**config.mk**
```make
export PLATFORM = ihp-sg13g2
export DESIGN_NAME = rob_commit
export DESIGN_NICKNAME = d
export VERILOG_FILES = /design/src/rtl/tomasulo_pkg.sv /design/src/rtl/rob_entry_store.sv /design/src/rtl/rob_commit.sv
export SDC_FILE = /design/constraint.sdc
export NUM_CORES = 1
export LEC_CHECK = 0
export BUFFER_PORTS_ARGS = -buffer_cell sg13g2_buf_2
export CAP_MARGIN = 20
export CORE_MARGIN = 25
export CORE_UTILIZATION = 45
export DETAILED_ROUTE_END_ITERATION = 6
export PLACE_DENSITY = 0.75
export RECOVER_POWER = 25
export SLEW_MARGIN = 0
export SYNTH_ARGS = -nofsm -noshare
export SYNTH_HDL_FRONTEND = slang
export SYNTH_SLANG_ARGS = --single-unit
```
**constraint.sdc**
```tcl
create_clock -name clk1 -period 1 [get_ports clk1]
set_input_delay 0.15 -clock clk1 [delete_from_list [all_inputs] [get_ports clk1]]
set_output_delay 0.15 -clock clk1 [all_outputs]
set_load 0.1 [all_outputs]
```
**src/rtl/tomasulo_pkg.sv**
```systemverilog
// Shared opcode constants, ROB entry record and opcode helpers for the
// Tomasulo-style issue/commit slice.
package tomasulo_pkg;

    localparam logic [3:0] OP_ADD   = 4'd0;
    localparam logic [3:0] OP_SUB   = 4'd1;
    localparam logic [3:0] OP_AND   = 4'd2;
    localparam logic [3:0] OP_OR    = 4'd3;
    localparam logic [3:0] OP_LOAD  = 4'd4;
    localparam logic [3:0] OP_STORE = 4'd5;
    localparam logic [3:0] OP_BEQ   = 4'd6;
    localparam logic [3:0] OP_BNEQ  = 4'd7;

    // Control part of a ROB entry; the result value is held in a parallel
    // array sized by the DATA_W parameter of the store.
    typedef struct packed {
        logic       valid;
        logic       ready;
        logic [3:0] func;
        logic [3:0] rd;
    } rob_entry_t;

    // Opcodes add..load write the register bank; store and branches do not.
    function automatic logic op_writes_reg(input logic [3:0] func);
        return (func <= OP_LOAD);
    endfunction

    function automatic logic op_is_branch(input logic [3:0] func);
        return (func == OP_BEQ) || (func == OP_BNEQ);
    endfunction

endpackage

```
**src/rtl/rob_entry_store.sv**
```systemverilog
// ROB entry array: allocation write port, CDB result write port, retire
// clear port and a combinational read port at the head pointer.
module rob_entry_store
    import tomasulo_pkg::*;
#(
    parameter int DEPTH  = 8,
    parameter int DATA_W = 16,
    localparam int IDX_W = $clog2(DEPTH)
) (
    input  logic              clk1,
    input  logic              rst_n,
    input  logic              clear,
    input  logic              alloc_we,
    input  logic [IDX_W-1:0]  alloc_idx,
    input  logic [3:0]        alloc_func,
    input  logic [3:0]        alloc_rd,
    input  logic              cdb_we,
    input  logic [IDX_W-1:0]  cdb_idx,
    input  logic [DATA_W-1:0] cdb_data,
    input  logic              retire_we,
    input  logic [IDX_W-1:0]  head_idx,
    output rob_entry_t        head_entry,
    output logic [DATA_W-1:0] head_value
);

    rob_entry_t        entries [DEPTH];
    logic [DATA_W-1:0] values  [DEPTH];

    // Entry updates. Alloc and retire never target the same slot (head==tail
    // only when empty or full), and a CDB write only lands on a valid,
    // not-ready entry, so it can neither hit a retiring head nor a fresh slot.
    always_ff @(posedge clk1 or negedge rst_n) begin
        if (!rst_n) begin
            for (int i = 0; i < DEPTH; i++) begin
                entries[i] <= '0;
                values[i]  <= '0;
            end
        end else if (clear) begin
            for (int i = 0; i < DEPTH; i++) begin
                entries[i].valid <= 1'b0;
                entries[i].ready <= 1'b0;
            end
        end else begin
            if (retire_we) begin
                entries[head_idx].valid <= 1'b0;
                entries[head_idx].ready <= 1'b0;
            end
            if (alloc_we) begin
                entries[alloc_idx] <= '{valid: 1'b1, ready: 1'b0,
                                        func: alloc_func, rd: alloc_rd};
            end
            if (cdb_we && entries[cdb_idx].valid && !entries[cdb_idx].ready) begin
                entries[cdb_idx].ready <= 1'b1;
                values[cdb_idx]        <= cdb_data;
            end
        end
    end

    // Head read port feeding the retire decision.
    always_comb begin
        head_entry = entries[head_idx];
        head_value = values[head_idx];
    end

endmodule

```
**src/rtl/rob_commit.sv**
```systemverilog
// Reorder buffer with in-order single-entry commit.
// Optional feature macro ROB_FLUSH_EN: a retiring beq/bneq whose result bit0
// is set flushes the whole buffer and pulses flush for one cycle. Without it
// branches retire as ordinary non-writing entries and flush stays 0.
module rob_commit
    import tomasulo_pkg::*;
#(
    parameter int DEPTH  = 8,
    parameter int DATA_W = 16,
    localparam int IDX_W = $clog2(DEPTH),
    localparam int CNT_W = IDX_W + 1
) (
    input  logic              clk1,
    input  logic              rst_n,
    input  logic              alloc_valid,
    input  logic [3:0]        alloc_func,
    input  logic [3:0]        alloc_rd,
    output logic              alloc_ready,
    output logic [IDX_W-1:0]  alloc_idx,
    input  logic              cdb_valid,
    input  logic [IDX_W-1:0]  cdb_rob_idx,
    input  logic [DATA_W-1:0] cdb_data,
    output logic              commit_valid,
    output logic              commit_we,
    output logic [3:0]        commit_rd,
    output logic [DATA_W-1:0] commit_data,
    output logic [3:0]        commit_func,
    output logic [CNT_W-1:0]  rob_count,
    output logic              flush
);

    logic [IDX_W-1:0]  head_p;
    logic [IDX_W-1:0]  tail_p;
    rob_entry_t        head_entry;
    logic [DATA_W-1:0] head_value;
    logic              do_alloc;
    logic              do_retire;
    logic              mispredict;

    assign alloc_ready = (rob_count < CNT_W'(DEPTH));
    assign alloc_idx   = tail_p;
    assign do_alloc    = alloc_valid && alloc_ready;
    assign do_retire   = head_entry.valid && head_entry.ready;

`ifdef ROB_FLUSH_EN
    assign mispredict = do_retire && op_is_branch(head_entry.func) && head_value[0];
`else
    assign mispredict = 1'b0;
`endif

    rob_entry_store #(
        .DEPTH  (DEPTH),
        .DATA_W (DATA_W)
    ) u_store (
        .clk1       (clk1),
        .rst_n      (rst_n),
        .clear      (mispredict),
        .alloc_we   (do_alloc && !mispredict),
        .alloc_idx  (tail_p),
        .alloc_func (alloc_func),
        .alloc_rd   (alloc_rd),
        .cdb_we     (cdb_valid && !mispredict),
        .cdb_idx    (cdb_rob_idx),
        .cdb_data   (cdb_data),
        .retire_we  (do_retire),
        .head_idx   (head_p),
        .head_entry (head_entry),
        .head_value (head_value)
    );

    // Head/tail pointers and occupancy; a misprediction resets all three.
    always_ff @(posedge clk1 or negedge rst_n) begin
        if (!rst_n) begin
            head_p    <= '0;
            tail_p    <= '0;
            rob_count <= '0;
        end else if (mispredict) begin
            head_p    <= '0;
            tail_p    <= '0;
            rob_count <= '0;
        end else begin
            if (do_alloc)  tail_p <= tail_p + 1'b1;
            if (do_retire) head_p <= head_p + 1'b1;
            case ({do_alloc, do_retire})
                2'b10:   rob_count <= rob_count + 1'b1;
                2'b01:   rob_count <= rob_count - 1'b1;
                default: rob_count <= rob_count;
            endcase
        end
    end

    // Registered commit port; rd/func/data hold the last retired entry.
    always_ff @(posedge clk1 or negedge rst_n) begin
        if (!rst_n) begin
            commit_valid <= 1'b0;
            commit_we    <= 1'b0;
            commit_rd    <= '0;
            commit_func  <= '0;
            commit_data  <= '0;
            flush        <= 1'b0;
        end else begin
            commit_valid <= do_retire;
            commit_we    <= do_retire && op_writes_reg(head_entry.func);
            flush        <= mispredict;
            if (do_retire) begin
                commit_rd   <= head_entry.rd;
                commit_func <= head_entry.func;
                commit_data <= head_value;
            end
        end
    end

endmodule

```
==> results of run 1 <==
## power by group
part	switching (mW)	internal [mW]
Clock	2.79	5.31
Combinational	5.88	6.99
Sequential	1.40	18.5
## final timing paths
path / from / end / slack [ns] / cells after the start
worst max-delay path: head_p[0]$_DFFE_PN0P_ / commit_we$_DFF_PN0_ / -0.28 / 8
worst min-delay path: alloc_rd[2] / u_store.entries[72]$_DFFE_PN0P_ / 0.11 / 2
worst max register to register: head_p[0]$_DFFE_PN0P_ / commit_we$_DFF_PN0_ / -0.28 / 8
worst min register to register: commit_data[15]$_DFFE_PN0P_ / commit_data[15]$_DFFE_PN0P_ / 0.28 / 2
max in group asynchronous: rst_n / u_store.entries[57]$_DFFE_PN0P_ / 0.04 / 5
min in group asynchronous: rst_n / u_store.entries[76]$_DFFE_PN0P_ / 0.31 / 2
## final cells by class
cell class              count  area, um^2
flip-flops and latches    244       12000
fillers                  2161       19800
multi-input cells         464        7630
inverters                  20         114
repair buffers            301        3910
clock buffers              41        1660
clock inverters             1        10.9
tie cells                   1        7.26
## what timing repair did
item                                    in CTS  in global routing
endpoints found under the setup margin     203                234
hold buffers                                 0                  0
setup buffers                               18                 25
resized for setup                           71                 59
pin swaps                                   21                 22
## logic make-up (layout without fill, tap and decap cells)
family,count (synthesis),in the layout,share of synthesized area
xor gates and xnor gates,9,9,0.00636
DFF,244,244,0.582
muxes,277,277,0.274
and+or+nand+nor,112,112,0.0504
other,1,1,0.000353
buffers and inverters,104,363,0.0527
AOI/OAI and AO/OA,66,66,0.0344
## sequential cells by signal, summed over array words and instances (netlist names)
register	count
alloc_idx	3
commit_data	16
commit_func	4
commit_rd	4
commit_valid	1
commit_we	1
head_p	3
rob_count	4
u_store.entries	80
u_store.values	128
## through the flow
stage	setup TNS, ns	total power, mW	setup WS, ns
2_1_floorplan	-11.71	28.5	-0.150
3_3_place_gp	-44.30	31.5	-0.335
3_5_place_dp	-46.18	31.7	-0.350
4_1_cts	-28.38	40.2	-0.253
5_1_grt	-44.29	42.4	-0.374
6_report	-32.29	40.9	-0.280
## routing by layer
| layer | track usage | up-vias | routed length [um] |
|---|---|---|---|
| Metal1 | - | 3673 | - |
| Metal2 | 0.177 | 3400 | 20300 |
| Metal5 | 0 | - | 1 |
| Metal4 | 0.000249 | 2 | 756 |
| Metal3 | 0.112 | 129 | 16800 |
## synth_stat cells, drive strengths merged, types with 4 or more instances
| cell | instances | area (um^2) |
|---|---|---|
| buf | 84 | 969 |
| o21ai | 17 | 154 |
| dfrbpq | 244 | 12000 |
| nand4 | 5 | 54.4 |
| a22oi | 18 | 195 |
| mux2 | 247 | 4480 |
| nand3 | 11 | 99.8 |
| a21oi | 18 | 174 |
| and2 | 8 | 72.6 |
| nor2b | 7 | 70.8 |
| nand2 | 28 | 203 |
| a221oi | 10 | 145 |
| nor2 | 16 | 116 |
| nor3 | 14 | 127 |
| inv | 20 | 112 |
| xnor2 | 5 | 72.6 |
| mux4 | 30 | 1140 |
| xor2 | 4 | 58.1 |
| nand3b | 12 | 152 |
## worst max-delay path, cell delays in order, from the launching register on
cell and delay, ns:
dfrbpq_2 0.20, and2_1 0.09, a221oi_1 0.19, a221oi_1 0.15
buf_2 0.13, buf_8 0.09, buf_4 0.08, nor4_2 0.11
and2_1 0.12
==> metrics.txt, run 1 <==
crit path kind=reg -> reg; mean post-synth cell area=25.3 um^2; WHS=0.106 ns; First DRT Iteration DRCs=398; max-fanout violation count=0; routed wire length=37.9 mm; CTS max path bufs=3; Yosys Warn Count=1; Finish-stage setup viols=175; CTS root buf=buf_8; Initial Utilization=0.455; Critical Path Start Type=flip-flop; Main synth FF type=dfrbpq_1; Peak VDD IR=16.4 mV; worst-margin pin slew=0.267 ns; Power Dens Cells=1620 nW/um^2; Final Hold Violating Endpoints=0; RD Place Congestion=0.486; CP max FO=7; vias in the first global route=7676; fmax=782 MHz; Final nets=1103; initial antenna violation count=0; clock slew seen by the registers of the worst setup and hold paths=0.03 ns; leakage power=1480 nW; first-pass GRT wire length=56.9 mm; Die Footprint=69500 um^2; Crit. End Element=flip-flop; remaining routing DRC violations=0; dpl cells=997; 1st-pass router iterations=4; Hold Crit Class=in -> reg; Seq/Total Area, Yosys=0.582; post-synthesis cell area=20500 um^2; Final Slew Violations=0; syn_nets=844; post-route cell area=25300 um^2; H-tree depth=3; chip height=264 um; Core Region=45100 um^2; Clk Latency, worst-skew pair=0.29 ns; Tap Cells=0; total grt overflow=0; period utilization=1.28; Num Clock Sinks=244; Worst EP required=1.17 ns; commonest non-fill, non-tap cells in the layout=mux2_1 (247), dfrbpq_1 (234), buf_1 (121); final non-filler cell total=1072; final design utilization=0.561; relative slew slack=0.893; CTS tree=done; HPWL after detailed placement=27.5 mm; vias per cell=6.72; Area Overhead vs Synth=23.3%; Arr. time, crit path=1.45 ns; antenna cells=0; CTS buffer count=40; via count=7204; post-route ant nets=0; commonest non-fill, non-tap cell in the layout=mux2_1; status=finished with violations; maxcap violations=0; Placed Area=22500 um^2; Gate Count Post-Synth=813; post-route clock skew=0.00571 ns; RSZ-0062 raised after global routing=true; unique cell type count in the Yosys netlist=33; final worst slack=-0.280 ns; largest net degree at the start of global routing=9; GRT Total Usage=0.0707; share of layout cells above drive strength 1=0.249; crit path time final=1.28 ns; Boundary Pins=66; PortBufs=64; violated checks=negative setup slack; WL/cell=35.4 um; row cnt=56; Die X=264 um; flops & latches, synth=244
No activity file was read; power rests on OpenSTA's default activity.
==> inputs of run 2 (changes only) <==
--- a/config.mk
+++ b/config.mk
@@ -7,10 +7,11 @@
 export LEC_CHECK = 0
 export BUFFER_PORTS_ARGS = -buffer_cell sg13g2_buf_2
 export CAP_MARGIN = 20
+export CORE_ASPECT_RATIO = 0.8
 export CORE_MARGIN = 25
 export CORE_UTILIZATION = 45
 export DETAILED_ROUTE_END_ITERATION = 6
-export PLACE_DENSITY = 0.75
+export PLACE_DENSITY = 0.72
 export RECOVER_POWER = 25
 export SLEW_MARGIN = 0
 export SYNTH_ARGS = -nofsm -noshare
==> constraint.sdc (replaced) <==
create_clock -name clk1 -period 1.3 [get_ports clk1]
set_input_delay 0.195 -clock clk1 [delete_from_list [all_inputs] [get_ports clk1]]
set_output_delay 0.195 -clock clk1 [all_outputs]
set_load 0.1 [all_outputs]
==> metrics.txt, run 2 (synthesis gave the netlist of run 1 again) <==
status=finished with violations; Core Region=45000 um^2 (-0.26%); CP max FO=8 (+1); worst hold stages=2 (unchanged); commonest non-fill, non-tap cells in the layout=mux2_1 (247), dfrbpq_1 (238), buf_1 (103); max-fanout violation count=0 (unchanged); final design utilization=0.526 (-0.0355); via count=6872 (-4.6%); area of the multi-input gates=7530 um^2 (-1.4%); max reg flops=128 (unchanged); Area Overhead vs Synth=15.2%; CTS root buf=buf_8; routed wire length=36.6 mm (-3.6%); GRT Total Usage=0.0683 (-0.00243); Final Hold Violating Endpoints=0 (unchanged); leading registers by flop count=u_store.values x128, u_store.entries x80, commit_data x16; Power Dens Cells=1290 nW/um^2 (-20%); Initial Utilization=0.456 (+0.00117); dpl cells=950 (-4.7%); min-delay src=cdb_data[7]; Hold Crit Class=in -> reg; PortBufs=64 (unchanged); clock slew seen by the registers of the worst setup and hold paths=0.03 ns (about the same); antenna cells=0 (unchanged); violated checks=negative setup slack; Final Slew Violations=0 (unchanged); Final nets=1035 (-6.2%); Finish-stage setup viols=10 (-94%); largest net degree at the start of global routing=9 (unchanged); post-route ant nets=0 (unchanged); r2r setup slk=-0.007 ns (+0.27 ns); vias in the first global route=7663 (-0.17%); cell depth of the worst flop-to-flop path=7 (-1); Peak VDD IR=14.4 mV (-12%); period utilization=1.01 (-0.274); RSZ-0062 raised after global routing=true; register area=12000 um^2 (about the same); Biggest register=u_store.values; Clk Latency, worst-skew pair=0.30 ns (about the same); share of layout cells above drive strength 1=0.190 (-0.0588); H-tree depth=3 (unchanged); WL Metal4=343 um (-55%); RD Place Congestion=0.474 (-2.6%); vias per cell=6.84 (+1.9%); CTS max path bufs=3 (unchanged); post-place setup slack=-0.127 ns (+0.222 ns); total grt overflow=0 (unchanged); CTS tree=done; Tap Cells=0 (unchanged); leakage power=1530 nW (+3.3%); relative slew slack=0.886 (-0.00717); Worst EP required=1.47 ns (+0.30 ns); worst r2r dst=commit_func[2]$_DFFE_PN0P_; setup tns final=-0.0229 ns (+32.27 ns); Hold EP=u_store.values[55]$_DFFE_PN0P_; final worst slack=-0.00703 ns (+0.272 ns); First DRT Iteration DRCs=257 (-35%); worst-margin pin slew=0.285 ns (+0.0180 ns); WL/cell=36.4 um (+3.0%); Crit. End Element=flip-flop; HPWL after detailed placement=26.9 mm (-2.0%); crit path kind=reg -> reg; commonest non-fill, non-tap cell in the layout=mux2_1; Num Clock Sinks=244 (unchanged); chip height=241 um (-8.6%); Pwr Total=30.5 mW (-25%); initial antenna violation count=0 (unchanged); final non-filler cell total=1004 (-6.3%); Reg2Reg Launch Point=head_p[0]$_DFFE_PN0P_; WL Metal3=18.0 mm (+7.0%); 1st-pass router iterations=4 (unchanged); Boundary Pins=66 (unchanged); maxcap violations=0 (unchanged); CTS buffer count=40 (unchanged); WL Metal2=18.2 mm (-10%); fmax=765 MHz (-2.1%); post-route clock skew=0.00895 ns (+0.00324 ns); fillcell total=2292 (+6.1%); row cnt=50 (-11%); Critical Path Start Type=flip-flop; crit path time final=1.31 ns (+0.0275 ns); uppermost layer routed=Metal4; first-pass GRT wire length=56.2 mm (-1.3%); Arr. time, crit path=1.48 ns (+0.03 ns); Die X=289 um (+9.6%); Die Footprint=69600 um^2 (+0.19%); remaining routing DRC violations=0 (unchanged)
[run 2: changes by cell type in the layout (fill, tap and decap cells not counted), sizes merged]
cell,before,now
buf,342,274
[run 2: per-stage QoR]
step	hold slack (ns)	instance area (um^2)
after global routing	0.130	23700
after floorplan	0.276	20500
after CTS	0.126	23500
after detailed placement	0.284	21800
after global placement	0.282	21800
final	0.150	23700
[run 2: area by class of cell]
type                            instances  area share
Inverter                               20     0.00476
Clock inverter                          1    0.000460
Tie cell                                1    0.000307
Clock buffer                           41      0.0703
Sequential cell                       244       0.506
Multi-Input combinational cell        464       0.318
Timing Repair Buffer                  233       0.100
[run 2: report_power, final]
part           switching (mW)  internal, mW
Clock                    2.17          4.09
Sequential               1.09          14.3
Combinational            4.25          4.63
Total                    7.51          23.0
[run 2: timing repair]
item                                    4_1_cts  5_1_grt
gates resized for setup                       9       19
pin swaps                                     2       12
setup buffers                                 2       10
endpoints found under the setup margin       46       90
hold endpoints to repair                      0        0
hold buffers                                  0        0
[run 2: how the worst max path moves through the flow]
stage	from	endpoint	slack, ns	depth (start not counted)
global route	head_p[0]$_DFFE_PN0P_	u_store.entries[69]$_DFF_PN0_	-0.11	7
floorplan	alloc_idx[2]$_DFFE_PN0P_	u_store.entries[60]$_DFFE_PN0P_	0.009	5
finish	head_p[0]$_DFFE_PN0P_	commit_func[2]$_DFFE_PN0P_	-0.007	7
detailed placement	head_p[0]$_DFFE_PN0P_	commit_rd[0]$_DFFE_PN0P_	-0.13	5
CTS	head_p[0]$_DFFE_PN0P_	rob_count[3]$_DFFE_PN0P_	0.005	7
global placement	cdb_rob_idx[1]	u_store.values[3]$_DFFE_PN0P_	-0.09	7
[run 2: per-layer routing]
metal	GRT usage	vias to the layer above
Metal1	-	3519
Metal2	0.151	3278
Metal3	0.124	75
Metal4	0	0
Metal5	0	-
[run 2: critical path, cell delays in order (launching register included)]
cell and delay, ns:
dfrbpq_2 0.23, and2_1 0.12, a221oi_1 0.11, a221oi_1 0.26
buf_8 0.15, buf_16 0.07, buf_1 0.09, mux2_1 0.16
==> inputs of run 3 (changes only) <==
--- a/config.mk
+++ b/config.mk
@@ -6,12 +6,12 @@
 export NUM_CORES = 1
 export LEC_CHECK = 0
 export BUFFER_PORTS_ARGS = -buffer_cell sg13g2_buf_2
-export CAP_MARGIN = 20
+export CAP_MARGIN = 5
 export CORE_ASPECT_RATIO = 0.8
 export CORE_MARGIN = 25
 export CORE_UTILIZATION = 45
 export DETAILED_ROUTE_END_ITERATION = 6
-export PLACE_DENSITY = 0.72
+export PLACE_DENSITY = 0.75
 export RECOVER_POWER = 25
 export SLEW_MARGIN = 0
 export SYNTH_ARGS = -nofsm -noshare
==> constraint.sdc (replaced) <==
create_clock -name clk1 -period 1.06 [get_ports clk1]
set_input_delay 0.159 -clock clk1 [delete_from_list [all_inputs] [get_ports clk1]]
set_output_delay 0.159 -clock clk1 [all_outputs]
set_load 0.1 [all_outputs]
==> metrics.txt, run 3 (synthesis gave the netlist of run 1 again) <==
status=finished with violations; violated checks=negative setup slack; CTS root buf=buf_8; chip height=241 um (unchanged); Boundary Pins=66 (unchanged); crit path kind=reg -> reg; CTS max path bufs=3 (unchanged); first-pass GRT wire length=57.7 mm (+2.7%); Initial Utilization=0.456 (unchanged); vias in the first global route=7795 (+1.7%); Biggest register=u_store.values; Tap Cells=0 (unchanged); row cnt=50 (unchanged); Final Slew Violations=0 (unchanged); Worst EP required=1.23 ns (-0.24 ns); worst r2r dst=rob_count[2]$_DFFE_PN0P_; Die X=289 um (unchanged); H-tree depth=3 (unchanged); final design utilization=0.555 (+0.0293); initial antenna violation count=0 (unchanged); post-place setup slack=-0.250 ns (-0.123 ns); cell depth of the worst flop-to-flop path=7 (unchanged); Peak VDD IR=11.4 mV (-21%); Core Region=45000 um^2 (unchanged); Num Clock Sinks=244 (unchanged); dpl cells=978 (+2.9%); relative slew slack=0.900 (+0.0133); Die Footprint=69600 um^2 (unchanged); post-route clock skew=0.00837 ns (-0.000576 ns); CP max FO=7 (-1); fmax=779 MHz (+1.9%); CP startpoint=head_p[0]$_DFFE_PN0P_; clock slew seen by the registers of the worst setup and hold paths=0.02 ns (about the same); delay of the slowest cell on the worst path=0.22 ns (-0.04 ns); Placed Area=22200 um^2 (+2.0%); Final nets=1071 (+3.5%); maxcap violations=0 (unchanged); Reg2Reg Launch Point=head_p[0]$_DFFE_PN0P_; leading registers by flop count=u_store.values x128, u_store.entries x80, commit_data x16; total grt overflow=0 (unchanged); Clk Latency, worst-skew pair=0.29 ns (about the same); CP max stage cell=dfrbpq_2; post-route cell area=25000 um^2 (+5.6%); period utilization=1.21 (+0.205); commonest non-fill, non-tap cells in the layout=mux2_1 (247), dfrbpq_1 (233), buf_1 (104); CTS buffer count=40 (unchanged); Power Dens Cells=1550 nW/um^2 (+20%); WHS=0.117 ns (-0.0338 ns); crit path time final=1.28 ns (-0.0241 ns); largest net degree at the start of global routing=9 (unchanged); setup tns final=-26.16 ns (-26.13 ns); final non-filler cell total=1040 (+3.6%); antenna cells=0 (unchanged); RD Place Congestion=0.481 (+1.6%); leakage power=1490 nW (-2.6%); Buf/Inv on CP=2 (-1); PortBufs=64 (unchanged); Cell Chain, Critical Path=and2_1 > a221oi_1 > a221oi_1 > buf_2 > buf_8 > mux2_1 > xnor2_1; via count=7023 (+2.2%); Hold Crit Class=in -> reg; CP most frequent cell=a221oi_1; 1st-pass router iterations=4 (unchanged); vias per cell=6.75 (-1.3%); GRT Total Usage=0.0702 (+0.00196); Top delay family on crit path=compound AO/OA/AOI/OAI gates; share of layout cells above drive strength 1=0.239 (+0.0492); Crit. End Element=flip-flop; RSZ-0062 raised after global routing=true; Arr. time, crit path=1.45 ns (-0.03 ns); commonest non-fill, non-tap cell in the layout=mux2_1; Area Overhead vs Synth=21.6%; post-route ant nets=0 (unchanged); min-delay src=alloc_rd[1]; Final Hold Violating Endpoints=0 (unchanged); r2r setup slk=-0.22 ns (-0.22 ns); max reg flops=128 (unchanged); worst-margin pin slew=0.252 ns (-0.0334 ns); remaining routing DRC violations=0 (unchanged); max-fanout violation count=0 (unchanged); stages on the worst setup path=7 (unchanged); Critical Path Start Type=flip-flop; routed wire length=37.8 mm (+3.3%); Pwr Total=38.7 mW (+27%); First DRT Iteration DRCs=337 (+31%); Finish-stage setup viols=170 (+160); WL/cell=36.3 um (-0.31%); CTS tree=done; Worst Setup EP=rob_count[2]$_DFFE_PN0P_; final worst slack=-0.223 ns (-0.216 ns); HPWL after detailed placement=26.8 mm (-0.64%)
==> run 3: cell types whose count changed in the layout (fill, tap and decap cells not counted), sizes merged <==
cell and change:
buf +36
==> run 3: timing repair <==
action | CTS | global route
endpoints found under the setup margin | 182 | 196
hold endpoints to repair | 0 | 0
pin swaps | 17 | 18
resized for setup | 73 | 42
setup buffers | 19 | 8
hold buffers | 0 | 0
==> run 3: worst min-delay path by stage <==
stage                                           end  cells past startpoint
finish              u_store.entries[11]$_DFFE_PN0P_                      2
global route         u_store.values[64]$_DFFE_PN0P_                      2
CTS                 u_store.entries[33]$_DFFE_PN0P_                      2
detailed placement       commit_data[8]$_DFFE_PN0P_                      2
global placement        commit_data[15]$_DFFE_PN0P_                      2
floorplan                commit_data[0]$_DFFE_PN0P_                      0
==> run 3: area by class of cell <==
| class | count | area, um^2 |
|---|---|---|
| fillers | 2153 | 20000 |
| flip-flops and latches | 244 | 12000 |
| multi-input cells | 464 | 7620 |
| repair buffers | 269 | 3570 |
| clock buffers | 41 | 1660 |
| inverters | 20 | 120 |
| clock inverters | 1 | 10.9 |
| tie cells | 1 | 7.26 |
==> run 3: worst register-to-register path, delay by kind of cell, from the launching register on <==
kind,cells,stage delay (ns)
simple gates,1,0.11
buf+inv,2,0.26
xor+xnor,1,0.09
compound gates,2,0.32
mux,1,0.16
flops,1,0.22
==> run 3: power by group <==
part	internal [mW]	total (mW)	switching, mW
sequential	17.5	18.8	1.34
combinational	6.59	12.2	5.60
clock	5.01	7.66	2.65
==> run 3: routing by layer <==
layer | routed length (um) | share of wire | up-vias | GRT usage
Metal2 | 19300 | 0.51 | 3339 | 0.161
Metal4 | 481 | 0.013 | 2 | 0
Metal5 | 6 | 0.00016 | - | 0
Metal3 | 17900 | 0.47 | 73 | 0.123
Metal1 | - | - | 3609 | -
